### config.mk
export PLATFORM = ihp-sg13g2
export DESIGN_NAME = refclk_ceb_sequencer
export DESIGN_NICKNAME = d
export VERILOG_FILES = /design/src/rtl/refclk_seq_pkg.sv /design/src/rtl/refclk_edge_sync.sv /design/src/rtl/refclk_ceb_sequencer.sv
export SDC_FILE = /design/constraint.sdc
export NUM_CORES = 1
export LEC_CHECK = 0
export BUFFER_PORTS_ARGS = -buffer_cell sg13g2_buf_2
export CAP_MARGIN = 20
export CORE_MARGIN = 20
export CORE_UTILIZATION = 55
export CTS_CLUSTER_SIZE = 6
export DETAILED_ROUTE_END_ITERATION = 7
export PLACE_DENSITY = 0.76
export SLEW_MARGIN = 20
export SYNTH_ARGS = -nofsm -noshare
export SYNTH_HDL_FRONTEND = slang
export SYNTH_HIERARCHICAL = 1
export SYNTH_SLANG_ARGS = --single-unit
### constraint.sdc
create_clock -name CLK -period 2.25 [get_ports CLK]
set_clock_uncertainty 0.05 [all_clocks]
set_input_delay 0.1125 -clock CLK [delete_from_list [all_inputs] [get_ports CLK]]
set_output_delay 0.1125 -clock CLK [all_outputs]
set_load 0.01 [all_outputs]
### src/rtl/refclk_seq_pkg.sv
`default_nettype none
// ============================================================================
//  Module      : refclk_seq_pkg
//  Description : Shared types for the refclk CEB sequencer. Holds the 3-bit
//                FSM state encoding and the inclusive pass-band compare used
//                at the end of every measurement window.
//  Revision    : 1.0  initial release
// ============================================================================
package refclk_seq_pkg;

    typedef enum logic [2:0] {
        ST_IDLE    = 3'd0,
        ST_HOLD    = 3'd1,
        ST_SETTLE  = 3'd2,
        ST_MEASURE = 3'd3,
        ST_RUN     = 3'd4,
        ST_FAULT   = 3'd5
    } state_e;

    // Inclusive band check; callers zero-extend their count to 32 bits.
    function automatic logic in_band(input logic [31:0] count,
                                     input logic [31:0] lo,
                                     input logic [31:0] hi);
        return (count >= lo) && (count <= hi);
    endfunction

endpackage
`default_nettype wire

### src/rtl/refclk_edge_sync.sv
`default_nettype none
// ============================================================================
//  Module      : refclk_edge_sync
//  Description : Two-flop synchronizer for the asynchronous ODIV2 input plus
//                one history flop; emits a single-cycle pulse per rising edge.
//  Ports       : clk     - system clock
//                rst     - synchronous active-high reset
//                i_async - asynchronous divided refclk
//                o_pulse - one-cycle rising-edge detect (s2 & ~s3)
//  Revision    : 1.0  initial release
// ============================================================================
module refclk_edge_sync (
    input  logic clk,
    input  logic rst,
    input  logic i_async,
    output logic o_pulse
);

    logic r_s1;
    logic r_s2;
    logic r_s3;

    always_ff @(posedge clk) begin
        if (rst) begin
            r_s1 <= 1'b0;
            r_s2 <= 1'b0;
            r_s3 <= 1'b0;
        end else begin
            r_s1 <= i_async;
            r_s2 <= r_s1;
            r_s3 <= r_s2;
        end
    end

    assign o_pulse = r_s2 & ~r_s3;

endmodule
`default_nettype wire

### src/rtl/refclk_ceb_sequencer.sv
`default_nettype none
// ============================================================================
//  Module      : refclk_ceb_sequencer
//  Description : Gates the GT refclk buffer via CEB for a power-up interval,
//                releases it, then counts ODIV2 rising edges over fixed
//                windows. REFCLK_OK is high while the count stays in band;
//                exhausted retries end in a sticky FAULT.
//  Ports       : CLK        - system clock
//                RST        - synchronous active-high reset
//                ENABLE     - level; low forces IDLE
//                ODIV2_IN   - asynchronous divided refclk from the buffer
//                CEB        - buffer clock-enable, 1 = gated
//                REFCLK_OK  - refclk present and in band (STATE == RUN)
//                FAULT      - sticky retry exhaustion
//                EDGE_COUNT - edge count of the last completed window
//                STATE      - current FSM state encoding
//  Config      : REFCLK_SEQ_STATUS_EN - when defined EDGE_COUNT and STATE are
//                live; otherwise both are tied to 0 and the EDGE_COUNT
//                register is not built.
//  Revision    : 1.0  initial release
// ============================================================================
module refclk_ceb_sequencer
    import refclk_seq_pkg::*;
#(
    parameter int CEB_HOLD_CYCLES = 500,
    parameter int SETTLE_CYCLES   = 64,
    parameter int WINDOW_CYCLES   = 1024,
    parameter int MIN_EDGES       = 240,
    parameter int MAX_EDGES       = 272,
    parameter int RETRY_LIMIT     = 3,
    parameter int EDGE_W          = 16
) (
    input  logic              CLK,
    input  logic              RST,
    input  logic              ENABLE,
    input  logic              ODIV2_IN,
    output logic              CEB,
    output logic              REFCLK_OK,
    output logic              FAULT,
    output logic [EDGE_W-1:0] EDGE_COUNT,
    output logic [2:0]        STATE
);

    // One cycle counter is shared by HOLD, SETTLE and the window.
    localparam int c_CNT_MAX = (CEB_HOLD_CYCLES > SETTLE_CYCLES) ?
                               ((CEB_HOLD_CYCLES > WINDOW_CYCLES) ? CEB_HOLD_CYCLES : WINDOW_CYCLES) :
                               ((SETTLE_CYCLES > WINDOW_CYCLES) ? SETTLE_CYCLES : WINDOW_CYCLES);
    localparam int c_CNT_W   = $clog2(c_CNT_MAX + 1);
    localparam int c_RETRY_W = (RETRY_LIMIT < 1) ? 1 : $clog2(RETRY_LIMIT + 1);

    state_e                 r_state;
    logic [c_CNT_W-1:0]     r_cycle;
    logic [EDGE_W-1:0]      r_edges;
    logic [c_RETRY_W-1:0]   r_retry;
    logic                   r_ceb;
    logic                   r_ok;
    logic                   r_fault;

    logic                   w_pulse;
    logic [EDGE_W-1:0]      w_final;
    logic                   w_pass;
    logic                   w_in_window;
    logic                   w_window_last;

    refclk_edge_sync u_edge_sync (
        .clk     (CLK),
        .rst     (RST),
        .i_async (ODIV2_IN),
        .o_pulse (w_pulse)
    );

    // Running count including this cycle's pulse, saturating at all-ones.
    assign w_final       = (w_pulse && (r_edges != '1)) ? (r_edges + EDGE_W'(1)) : r_edges;
    assign w_pass        = in_band(32'(w_final), 32'(MIN_EDGES), 32'(MAX_EDGES));
    assign w_in_window   = (r_state == ST_MEASURE) || (r_state == ST_RUN);
    assign w_window_last = (r_cycle == c_CNT_W'(WINDOW_CYCLES - 1));

    always_ff @(posedge CLK) begin
        if (RST || !ENABLE) begin
            r_state <= ST_IDLE;
            r_cycle <= '0;
            r_edges <= '0;
            r_retry <= '0;
            r_ceb   <= 1'b1;
            r_ok    <= 1'b0;
            r_fault <= 1'b0;
        end else begin
            case (r_state)
                ST_IDLE: begin
                    r_state <= ST_HOLD;
                    r_cycle <= '0;
                    r_ceb   <= 1'b1;
                end
                ST_HOLD: begin
                    if (r_cycle == c_CNT_W'(CEB_HOLD_CYCLES - 1)) begin
                        r_state <= ST_SETTLE;
                        r_cycle <= '0;
                        r_ceb   <= 1'b0;
                    end else begin
                        r_cycle <= r_cycle + c_CNT_W'(1);
                    end
                end
                ST_SETTLE: begin
                    if (r_cycle == c_CNT_W'(SETTLE_CYCLES - 1)) begin
                        r_state <= ST_MEASURE;
                        r_cycle <= '0;
                        r_edges <= '0;   // pulses seen before the window are dropped
                    end else begin
                        r_cycle <= r_cycle + c_CNT_W'(1);
                    end
                end
                ST_MEASURE, ST_RUN: begin
                    if (w_window_last) begin
                        // Next window (if any) starts on the very next cycle.
                        r_cycle <= '0;
                        r_edges <= '0;
                        if (w_pass) begin
                            r_state <= ST_RUN;
                            r_ok    <= 1'b1;
                            r_retry <= '0;
                        end else if (r_retry == c_RETRY_W'(RETRY_LIMIT)) begin
                            r_state <= ST_FAULT;
                            r_ok    <= 1'b0;
                            r_fault <= 1'b1;
                            r_ceb   <= 1'b1;
                        end else begin
                            r_state <= ST_HOLD;
                            r_ok    <= 1'b0;
                            r_retry <= r_retry + c_RETRY_W'(1);
                            r_ceb   <= 1'b1;
                        end
                    end else begin
                        r_cycle <= r_cycle + c_CNT_W'(1);
                        r_edges <= w_final;
                    end
                end
                ST_FAULT: begin
                    r_state <= ST_FAULT;
                end
                default: begin
                    r_state <= ST_IDLE;
                end
            endcase
        end
    end

    assign CEB       = r_ceb;
    assign REFCLK_OK = r_ok;
    assign FAULT     = r_fault;

`ifdef REFCLK_SEQ_STATUS_EN
    logic [EDGE_W-1:0] r_edge_count;

    // Holds across ENABLE drops; only RST clears the last reported count.
    always_ff @(posedge CLK) begin
        if (RST) begin
            r_edge_count <= '0;
        end else if (ENABLE && w_in_window && w_window_last) begin
            r_edge_count <= w_final;
        end
    end

    assign EDGE_COUNT = r_edge_count;
    assign STATE      = r_state;
`else
    assign EDGE_COUNT = '0;
    assign STATE      = 3'd0;
`endif

endmodule
`default_nettype wire

# ---- Word level (Yosys, flattened, before mapping)
# Cells that the tools add are included.
dict set report totals {
  output_inout_bits 22
  wordCells 69
  in_bits 4
  reg_bits 38
}
dict set report op_classes {
  reduce_logical 15
  order_cmp 2
  n_addsub 3
  bitwise_logic 3
  eq_ne 15
  n_mux 21
}
# operator count
set op_table {}
lappend op_table {{two-way mux 16 bit} 3}
lappend op_table {{one-hot mux 11 bit (4 select lines)} 1}
lappend op_table {{two-way mux 11 bit} 3}
lappend op_table {{one-hot mux 16 bit (2 select lines)} 1}
lappend op_table {{adder 16 x 1 -> 16 bit (second input constant)} 1}
lappend op_table {{>= comparator 16 x 8 -> 1 bit (second input constant)} 1}
lappend op_table {{less-or-equal comparator 16 x 9 -> 1 bit (second input constant)} 1}
lappend op_table {{inequality test 16 bit (second input constant)} 1}
lappend op_table {{two-way mux 3 bit} 5}
lappend op_table {{one-hot mux 3 bit (5 select lines)} 1}
lappend op_table {{adder 11 x 1 -> 11 bit (second input constant)} 1}
lappend op_table {{equality test 11 x 10 -> 1 bit (second input constant)} 1}
lappend op_table {{equality test 11 x 6 -> 1 bit (second input constant)} 1}
lappend op_table {{equality test 11 x 9 -> 1 bit (second input constant)} 1}
lappend op_table {{inequality test 2 bit (second input constant)} 5}
lappend op_table {{AND reduction 4 bit} 2}
lappend op_table {{equality test 3 x 2 -> 1 bit (second input constant)} 2}
lappend op_table {{equality test 3 bit (second input constant)} 2}
lappend op_table {{AND reduction 3 bit} 2}
lappend op_table {{two-way mux 1 bit} 4}
lappend op_table {{two-way mux 2 bit} 2}
lappend op_table {{AND reduction 2 bit} 2}
lappend op_table {{nonzero test 4 bit} 1}
lappend op_table {{equality test 3 x 1 -> 1 bit (second input constant)} 1}
lappend op_table {{other kinds (12)} 14}

# ---- Depth between registers and ports, before layout
# Gate-level depths: netlist of run 1.
dict set report depth {
  depth_word 9
  depth_mapped 8
  depth_no_buf 6
}

# ---- Cells and area by module
# Netlist of run 1, hierarchy kept.
# mod seq_area_each_um2 area_per_inst_um2 instances cells_per_inst
set modules_own_cells {}
lappend modules_own_cells {refclk_ceb_sequencer 1714.6 4200.1 1 299}
lappend modules_own_cells {refclk_edge_sync 147.0 197.8 1 8}

# ---- Least setup slack after synthesis of run 1
# OpenSTA, ideal clock, no wires.
dict set report synth_path {
  path_kind {reg-to-reg}
  startpoint {register r_cycle[7]}
  endpoint {register r_state[0]}
  period_less_slack_ps 1300
  slack_ps 950
  arrival_time_ps 1123
  n_path_buf 1
  setup_time_ps 127
  required_time_ps 2073
  path_stages_with_launch 7
  path_cell_list {dfrbpq_1 -> nand4_1 -> nor4_2 -> nor2_1 -> buf_4 -> a221oi_1 -> a21oi_1}
}
dict set report synth_via {
  elab_chain_len 3
  word_cells_on_any_way 7
  cone_classes {6 x eq/ne; 1 x reduce/logical}
}
# item line
set synth_lines {}
lappend synth_lines {{from (decl)} refclk_ceb_sequencer.sv:52} ;# logic [c_CNT_W-1:0] r_cycle;
lappend synth_lines {{from (signal assigned)} refclk_ceb_sequencer.sv:100} ;# r_cycle <= r_cycle + c_CNT_W'(1);
lappend synth_lines {{from (signal assigned)} refclk_ceb_sequencer.sv:109} ;# r_cycle <= r_cycle + c_CNT_W'(1);
lappend synth_lines {{from (signal assigned)} refclk_ceb_sequencer.sv:133} ;# r_cycle <= r_cycle + c_CNT_W'(1);
lappend synth_lines {{equality test 11 x 6 -> 1 bit (tied with other cells)} refclk_ceb_sequencer.sv:104} ;# if (r_cycle == c_CNT_W'(SETTLE_CYCLES - 1)) begin
lappend synth_lines {{inequality test 2 bit (no line)} --}
lappend synth_lines {{AND reduction 3 bit (no line) *} --}
lappend synth_lines {{to (signal assigned)} refclk_ceb_sequencer.sv:105} ;# r_state <= ST_MEASURE;
lappend synth_lines {{to (signal assigned)} refclk_ceb_sequencer.sv:118} ;# r_state <= ST_RUN;
lappend synth_lines {{to (signal assigned)} refclk_ceb_sequencer.sv:122} ;# r_state <= ST_FAULT;
lappend synth_lines {{to (decl)} refclk_ceb_sequencer.sv:51} ;# state_e r_state;
# Every way passes the cells marked *; elsewhere a longest branch is shown, timed or not.
# A chain may end at the register's enable or synchronous reset.

# ---- Worst setup path after layout of run 1
dict set report layout_path {
  startpoint {register r_state[0]}
  endpoint {register r_edges[10]}
}
dict set report layout_via {
  elab_chain_len 4
  word_cells_on_any_way 8
  cone_classes {4 x eq/ne; 1 x mux; 3 x reduce/logical}
}
# item line
set layout_lines {}
lappend layout_lines {{from (signal assigned)} refclk_ceb_sequencer.sv:80} ;# r_state <= ST_IDLE;
lappend layout_lines {{from (signal assigned)} refclk_ceb_sequencer.sv:90} ;# r_state <= ST_HOLD;
lappend layout_lines {{from (signal assigned)} refclk_ceb_sequencer.sv:96} ;# r_state <= ST_SETTLE;
lappend layout_lines {{equality test 3 x 2 -> 1 bit / equality test 3 bit (equally long branches)} refclk_ceb_sequencer.sv:88} ;# case (r_state)
lappend layout_lines {{OR reduction 2 bit} refclk_ceb_sequencer.sv:88}
lappend layout_lines {{nonzero test 2 bit (no line)} --}
lappend layout_lines {{AND reduction 2 bit (no line)} --}
lappend layout_lines {{to (signal assigned)} refclk_ceb_sequencer.sv:134} ;# r_edges <= w_final;
lappend layout_lines {{to (decl)} refclk_ceb_sequencer.sv:53} ;# logic [EDGE_W-1:0] r_edges;
# Several ways; a longest one is shown, not always the timed one.

==> results of run 1 <==
[flip-flops by register name, indices dropped and copies added, names as in the netlist]
signal            flops
r_state               3
r_edges              16
u_edge_sync/r_s2      1
u_edge_sync/r_s1      1
r_retry               2
REFCLK_OK             1
CEB                   1
u_edge_sync/r_s3      1
r_cycle              11
FAULT                 1
[worst max-delay path, cell delays in order (launching register included)]
cell,delay [ns]
dfrbpq_1,0.24
buf_1,0.16
nor2_1,0.12
a22oi_1,0.20
nor2_1,0.29
buf_1,0.23
nand2_1,0.08
a221oi_1,0.18
[cells in the mapped netlist]
| master | n |
|---|---|
| nand4_1 | 13 |
| buf_1 | 31 |
| xnor2_1 | 5 |
| a22oi_1 | 6 |
| nand2_1 | 21 |
| or2_1 | 3 |
| tielo | 1 |
| o21ai_1 | 12 |
| buf_4 | 1 |
| a21oi_1 | 23 |
| nor3_1 | 9 |
| xor2_1 | 3 |
| tiehi | 2 |
| and4_1 | 5 |
| and3_1 | 6 |
| nand3b_1 | 4 |
| or4_1 | 4 |
| or3_1 | 3 |
| buf_2 | 1 |
| nor4_1 | 8 |
| and2_1 | 11 |
| inv_1 | 15 |
| a221oi_1 | 12 |
| nand2b_1 | 7 |
| dfrbpq_1 | 38 |
| nor4_2 | 1 |
| nor2b_1 | 5 |
| nand3_1 | 18 |
| a21o_1 | 7 |
| nor2_1 | 30 |
| nor2b_2 | 2 |
[report_power, final]
part | internal, mW | switching (mW) | total (mW)
combinational | 0.00989 | 0.0303 | 0.0402
sequential | 0.913 | 0.00201 | 0.915
clock | 0.149 | 0.149 | 0.298
[logic make-up after synthesis]
kind of cell,Yosys count
and+or+nand+nor,150
AOI/OAI and AO/OA,60
buffers and inverters,48
DFF,38
xor gates and xnor gates,8
other,3
[final timing paths]
path | startpoint | to | slack (ns) | cells past startpoint
setup / recovery | r_state[0] | r_edges[10] | 0.55 | 7
hold / removal | ENABLE | r_edges[1] | 0.10 | 3
setup reg to reg | r_state[0] | r_edges[10] | 0.55 | 7
hold reg to reg | u_edge_sync/r_s1 | u_edge_sync/r_s2 | 0.23 | 1
[layout make-up]
cell class,instances,area (um^2)
Timing Repair Buffer,21,181
Sequential cell,38,1860
Fill cell,390,2520
Multi-Input combinational cell,218,2180
Clock buffer,9,131
Tie cell,57,414
Clock inverter,2,10.9
Inverter,15,81.6
[layer usage]
metal | track usage | vias to the layer above
Metal1 | - | 1153
Metal2 | 0.167 | 995
Metal4 | 0 | 2
Metal3 | 0.110 | 72
Metal5 | 0 | -
[cells in the final DEF (no fill, tap or decap), types with 11 or more instances in the layout]
cell type,n
dfrbpq_1,38
tiehi,38
nor2_1,30
a21oi_1,23
nand2_1,21
tielo,19
nand3_1,18
inv_1,17
nand4_1,13
buf_1,13
o21ai_1,12
a221oi_1,12
and2_1,11
[through the flow]
stage | worst slack [ns] | utilization | power (mW)
floorplan | 0.950 | - | 0.959
global placement | 0.598 | 0.635 | 0.960
detailed placement | 0.574 | 0.635 | 0.960
CTS | 0.548 | 0.659 | 1.26
global route | 0.358 | 0.659 | 1.30
finish | 0.546 | 0.659 | 1.25
==> results.sh, run 1 <==
export IMPL_crit_fanout=8
export IMPL_syn_area_per_cell_um2=14.3
export IMPL_crit_type="flop to flop"
export IMPL_cts_tree="built"
export IMPL_synth_comb_area_leader="simple AND/OR/NAND/NOR gates"
export IMPL_synthTopCellsByArea="dfrbpq_1 (42%), buf_1 (5.1%), nor2_1 (5.0%)"
export IMPL_synthesis_area_um2=4400
export IMPL_cp_data_required_time_ns=2.27
export IMPL_nets=364
export IMPL_grt_max_degree=9
export IMPL_cts_sinks=38
export IMPL_dr_wl_metal4_um=349
export IMPL_setup_tns_ns=0
export IMPL_htree_num_levels=3
export IMPL_p_per_area_nw_per_um2=258
export IMPL_yosysTopAreaCell="dfrbpq_1"
export IMPL_grt_pass1_vias=2192
export IMPL_clkTransAtPathRegs_ns=0.04
export IMPL_insertedDiodeCount=0
export IMPL_ys_seq_area_frac=0.423
export IMPL_wl_per_cell_um=21.3
export IMPL_worstSkewPairLatency_ns=0.22
export IMPL_ioPinCount=26
export IMPL_min_period_ns=1.70
export IMPL_yosys_area_share_simple=0.323
export IMPL_grt_overflow_total=0
export IMPL_rsz0062_at_grt="no"
export IMPL_ctsHoldBuffers=2
export IMPL_die_w_um=129
export IMPL_cts_root_buf="buf_4"
export IMPL_postSynthCellCount=307
export IMPL_io_buffer_count=6
export IMPL_post_cts_resized=0
export IMPL_drcViolationCount=0
export IMPL_antenna_left=0
export IMPL_dr_wl_metal3_mm=3.47
export IMPL_drtPass1Iterations=4
export IMPL_dieArea_um2=16800
export IMPL_vdd_drop_max_mv=2.24
export IMPL_maxSlewViolCount=0
export IMPL_cts_buffer_depth=2
export IMPL_die_y_um=129
export IMPL_synth_compound_area_share=0.147
export IMPL_design_area_um2=4860
export IMPL_wl_mm=7.66
export IMPL_cts_buffers=9
export IMPL_rows=22
export IMPL_cts_setup_buffers=0
export IMPL_grt_total_usage=0.0676
export IMPL_synth_seq_cells=38
export IMPL_synth_xor_area_frac=0.0264
export IMPL_cp_end_kind="flop"
export IMPL_start_util=0.596
export IMPL_maxUsedRoutingLayer="Metal5"
export IMPL_drv_fanout=0
export IMPL_taps=0
export IMPL_viasPerCell=6.17
export IMPL_max_slew_margin=0.840
export IMPL_maxCapViolCount=0
export IMPL_hold_class="input port to flop"
export IMPL_synthToLayoutAreaGrowth_pct=10.6
export IMPL_wl_metal2_mm=3.84
export IMPL_finalSetupViolCount=0
export IMPL_gp_congestion=0.504
export IMPL_arrival_ns=1.72
export IMPL_numPlacedInstances=347
export IMPL_hold_ws_ns=0.104
export IMPL_placed_area_um2=4690
export IMPL_start_kind="flop"
export IMPL_fmax_mhz=587
export IMPL_drive_gt1_frac=0.0500
export IMPL_drtIter0Drc=121
export IMPL_synth_top_cell_area_share=0.423
export IMPL_tightest_slew_ns=0.402
export IMPL_via_count=2222
export IMPL_ys_warn_count=4
export IMPL_status="completed"
export IMPL_hpwl_mm=6.01
export IMPL_antenna_found_initial=0
export IMPL_coreArea_um2=7380
export IMPL_synthMuxAreaShare=0
export IMPL_synth_cell_type_count=31
export IMPL_period_share=0.757
export IMPL_leakage_nw=170
export IMPL_finalHoldViolations=0
export IMPL_grt_pass1_wl_mm=12.9
export IMPL_fin_cells=360
No activity file was read; power rests on OpenSTA's default activity.
==> run 2: changes to the inputs <==
--- a/config.mk
+++ b/config.mk
@@ -5,13 +5,14 @@
 export SDC_FILE = /design/constraint.sdc
 export NUM_CORES = 1
 export LEC_CHECK = 0
+export ABC_AREA = 1
 export BUFFER_PORTS_ARGS = -buffer_cell sg13g2_buf_2
 export CAP_MARGIN = 20
 export CORE_MARGIN = 20
-export CORE_UTILIZATION = 55
+export CORE_UTILIZATION = 53
 export CTS_CLUSTER_SIZE = 6
 export DETAILED_ROUTE_END_ITERATION = 7
-export PLACE_DENSITY = 0.76
+export PLACE_DENSITY = 0.77
 export SLEW_MARGIN = 20
 export SYNTH_ARGS = -nofsm -noshare
 export SYNTH_HDL_FRONTEND = slang
==> constraint.sdc (replaced) <==
create_clock -name CLK -period 1.42 [get_ports CLK]
set_clock_uncertainty 0.05 [all_clocks]
set_input_delay 0.071 -clock CLK [delete_from_list [all_inputs] [get_ports CLK]]
set_output_delay 0.071 -clock CLK [all_outputs]
set_load 0.01 [all_outputs]
==> results.sh, run 2 <==
export IMPL_gp_congestion=0.512
export IMPL_period_share=1.13
export IMPL_p_per_area_nw_per_um2=404
export IMPL_hold_class="input port to flop"
export IMPL_cts_sinks=38
export IMPL_htree_num_levels=3
export IMPL_crit_chain="nand2_1 > nor2_2 > nand2_2 > nor2_2 > nand2_2 > nor2b_2 > nand2b_2 > o21ai_1 > nand2_1 > a21oi_2 > nand2_2 > nor2_2 > nand2_2 > nand2_2 > and2_1 > nor3_2"
export IMPL_grt_max_degree=9
export IMPL_antenna_left=0
export IMPL_via_count=2379
export IMPL_synth_top_cell_area_share=0.435
export IMPL_yosysTopAreaCell="dfrbpq_1"
export IMPL_die_y_um=130
export IMPL_die_w_um=130
export IMPL_grt_busiest_layer="Metal2"
export IMPL_dp_slack_ns=-0.108
export IMPL_finalSetupViolCount=9
export IMPL_cts_buffer_depth=2
export IMPL_reg2regPathDepth=16
export IMPL_tightest_slew_ns=0.236
export IMPL_nets=464
export IMPL_synthesis_area_um2=4280
export IMPL_rows=23
export IMPL_metal2_usage=0.187
export IMPL_synth_flop_cell="dfrbpq_1"
export IMPL_postSynthCellCount=326
export IMPL_drcViolationCount=0
export IMPL_dieArea_um2=16900
export IMPL_crit_end="r_retry[0]"
export IMPL_cp_end_kind="flop"
export IMPL_maxSlewViolCount=0
export IMPL_min_period_ns=1.60
export IMPL_setup_slack_ns=-0.183
export IMPL_leakage_nw=166
export IMPL_max_slew_margin=0.906
export IMPL_wl_mm=8.03
export IMPL_ioPinCount=26
export IMPL_rsz0062_at_grt="yes"
export IMPL_io_buffer_count=6
export IMPL_use_metal3=0.0941
export IMPL_crit_type="flop to flop"
export IMPL_viasPerCell=5.13
export IMPL_grt_total_usage=0.0672
export IMPL_drv_fanout=0
export IMPL_gr_usage_metal4=0
export IMPL_cts_root_buf="buf_4"
export IMPL_cts_tree="built"
export IMPL_antenna_found_initial=0
export IMPL_final_common_cell="buf_1"
export IMPL_hold_ws_ns=0.135
export IMPL_crit_fanout=6
export IMPL_power_mw=2.22
export IMPL_coreArea_um2=7760
export IMPL_regToRegStartpoint="r_edges[10]"
export IMPL_synth_most_common_cell="nand2_1"
export IMPL_violations="negative setup slack"
export IMPL_insertedDiodeCount=0
export IMPL_start_kind="flop"
export IMPL_grt_pass1_wl_mm=13.3
export IMPL_wl_per_cell_um=17.3
export IMPL_grt_overflow_total=0
export IMPL_taps=0
export IMPL_critPathMostFrequentCell="nand2_2"
export IMPL_arrival_ns=1.67
export IMPL_maxCapViolCount=0
export IMPL_top_regs="r_edges: 16 flops, r_cycle: 11 flops, r_state: 3 flops"
export IMPL_n_fill_cell=376
export IMPL_fin_util=0.708
export IMPL_synth_common_cells="nand2_1 (67), dfrbpq_1 (38), inv_1 (33)"
export IMPL_syn_area_per_cell_um2=13.1
export IMPL_vdd_drop_max_mv=5.23
export IMPL_synth_cell_type_count=31
export IMPL_hpwl_mm=5.78
export IMPL_drtPass1Iterations=4
export IMPL_ys_seq_area_frac=0.435
export IMPL_slowest_delay_ns=0.20
export IMPL_drive_gt1_frac=0.164
export IMPL_synth_seq_cells=38
export IMPL_cpMaxStageDelayCell="dfrbpq_1"
export IMPL_critPathLaunch="r_edges[10]"
export IMPL_drtIter0Drc=116
export IMPL_grt_pass1_vias=2392
export IMPL_largest_register="r_edges"
export IMPL_ff2ff_setup_slack_ns=-0.18
export IMPL_worstSkewPairLatency_ns=0.23
export IMPL_clkTransAtPathRegs_ns=0.04
export IMPL_largest_register_ff_count=16
export IMPL_synthTopCellsByArea="dfrbpq_1 (43%), nand2_1 (11%), a21oi_1 (6.1%)"
export IMPL_ys_warn_count=4
export IMPL_finalHoldViolations=0
export IMPL_fmax_mhz=624
export IMPL_start_util=0.551
export IMPL_cp_data_required_time_ns=1.48
export IMPL_hp_start="ENABLE"
export IMPL_synthToLayoutAreaGrowth_pct=28.4
export IMPL_cts_buffers=9
export IMPL_final_cell_mix="buf_1 (78), nand2_1 (59), tiehi (38)"
export IMPL_status="finished with violations"
export IMPL_r2r_end="r_retry[0]"
-- run 2: cell types whose count changed after synthesis, moves of 4 or more --
cell,change
nand4_1,-9
and3_1,-6
buf_1,-8
and4_1,-5
a21o_1,-6
a21oi_1,+6
or4_1,-4
a22oi_1,-5
nor2_2,+11
nand2_2,+6
inv_1,+18
nand2_1,+46
and2_1,-10
a221oi_1,-12
-- run 2: what timing repair did --
item | in CTS | in global routing
setup buffers | 22 | 7
endpoints found under the hold margin | 3 | 0
hold buffers | 3 | 0
endpoints found under the setup margin | 7 | 25
resized for setup | 11 | 16
pin swaps | 14 | 15
-- run 2: worst max-delay path: cells and delay by family, from the launching register on --
family | cells | cell delay [ns]
compound gates | 2 | 0.16
flops | 1 | 0.20
simple gates | 14 | 1.08
-- run 2: how the worst min path moves through the flow --
stage / endpoint / slack [ns] / cells past startpoint
2_1_floorplan: u_edge_sync/r_s1 / 0.07 / 1
3_3_place_gp: u_edge_sync/r_s1 / 0.16 / 3
6_report: r_edges[1] / 0.13 / 4
4_1_cts: r_edges[1] / 0.14 / 4
5_1_grt: r_edges[3] / 0.15 / 4
3_5_place_dp: u_edge_sync/r_s1 / 0.17 / 3
-- run 2: logic make-up (layout without fill, tap and decap cells) --
group           Yosys count  in the layout  share of synthesized area
xor+xnor                  6              6                     0.0203
buf+inv                  62            146                     0.0962
flops                    38             38                      0.435
compound gates           41             41                     0.0894
other cells               3             57                    0.00509
simple gates            176            176                      0.354
-- run 2: report_power, final --
| part | switching, mW | internal, mW | total, mW |
|---|---|---|---|
| Combinational | 0.143 | 0.0704 | 0.214 |
| Sequential | 0.00995 | 1.47 | 1.48 |
| Clock | 0.261 | 0.268 | 0.529 |
-- run 2: through the flow --
| step | setup TNS, ns | area (um^2) | cells |
|---|---|---|---|
| global route | -2.31 | 5500 | 464 |
| finish | -1.24 | 5500 | 464 |
| floorplan | -0.0643 | 4680 | 380 |
| CTS | -0.433 | 5440 | 465 |
| detailed placement | -0.493 | 5020 | 425 |
| global placement | -0.184 | 5020 | 425 |
-- run 2: final cells by class --
| class | instances | area, um^2 | area share |
|---|---|---|---|
| inverter | 37 | 212 | 0.0386 |
| clock buffer | 13 | 160 | 0.0290 |
| sequential | 38 | 1870 | 0.340 |
| tie | 57 | 414 | 0.0752 |
| timing repair buffer | 94 | 771 | 0.140 |
| clock inverter | 2 | 10.9 | 0.00198 |
| multi-input combinational | 223 | 2060 | 0.375 |
-- run 2: layer usage --
metal   up-vias  wire (um)
Metal2     1041       4570
Metal3       61       3120
Metal4        2        306
Metal5        -         38
Metal1     1275          -
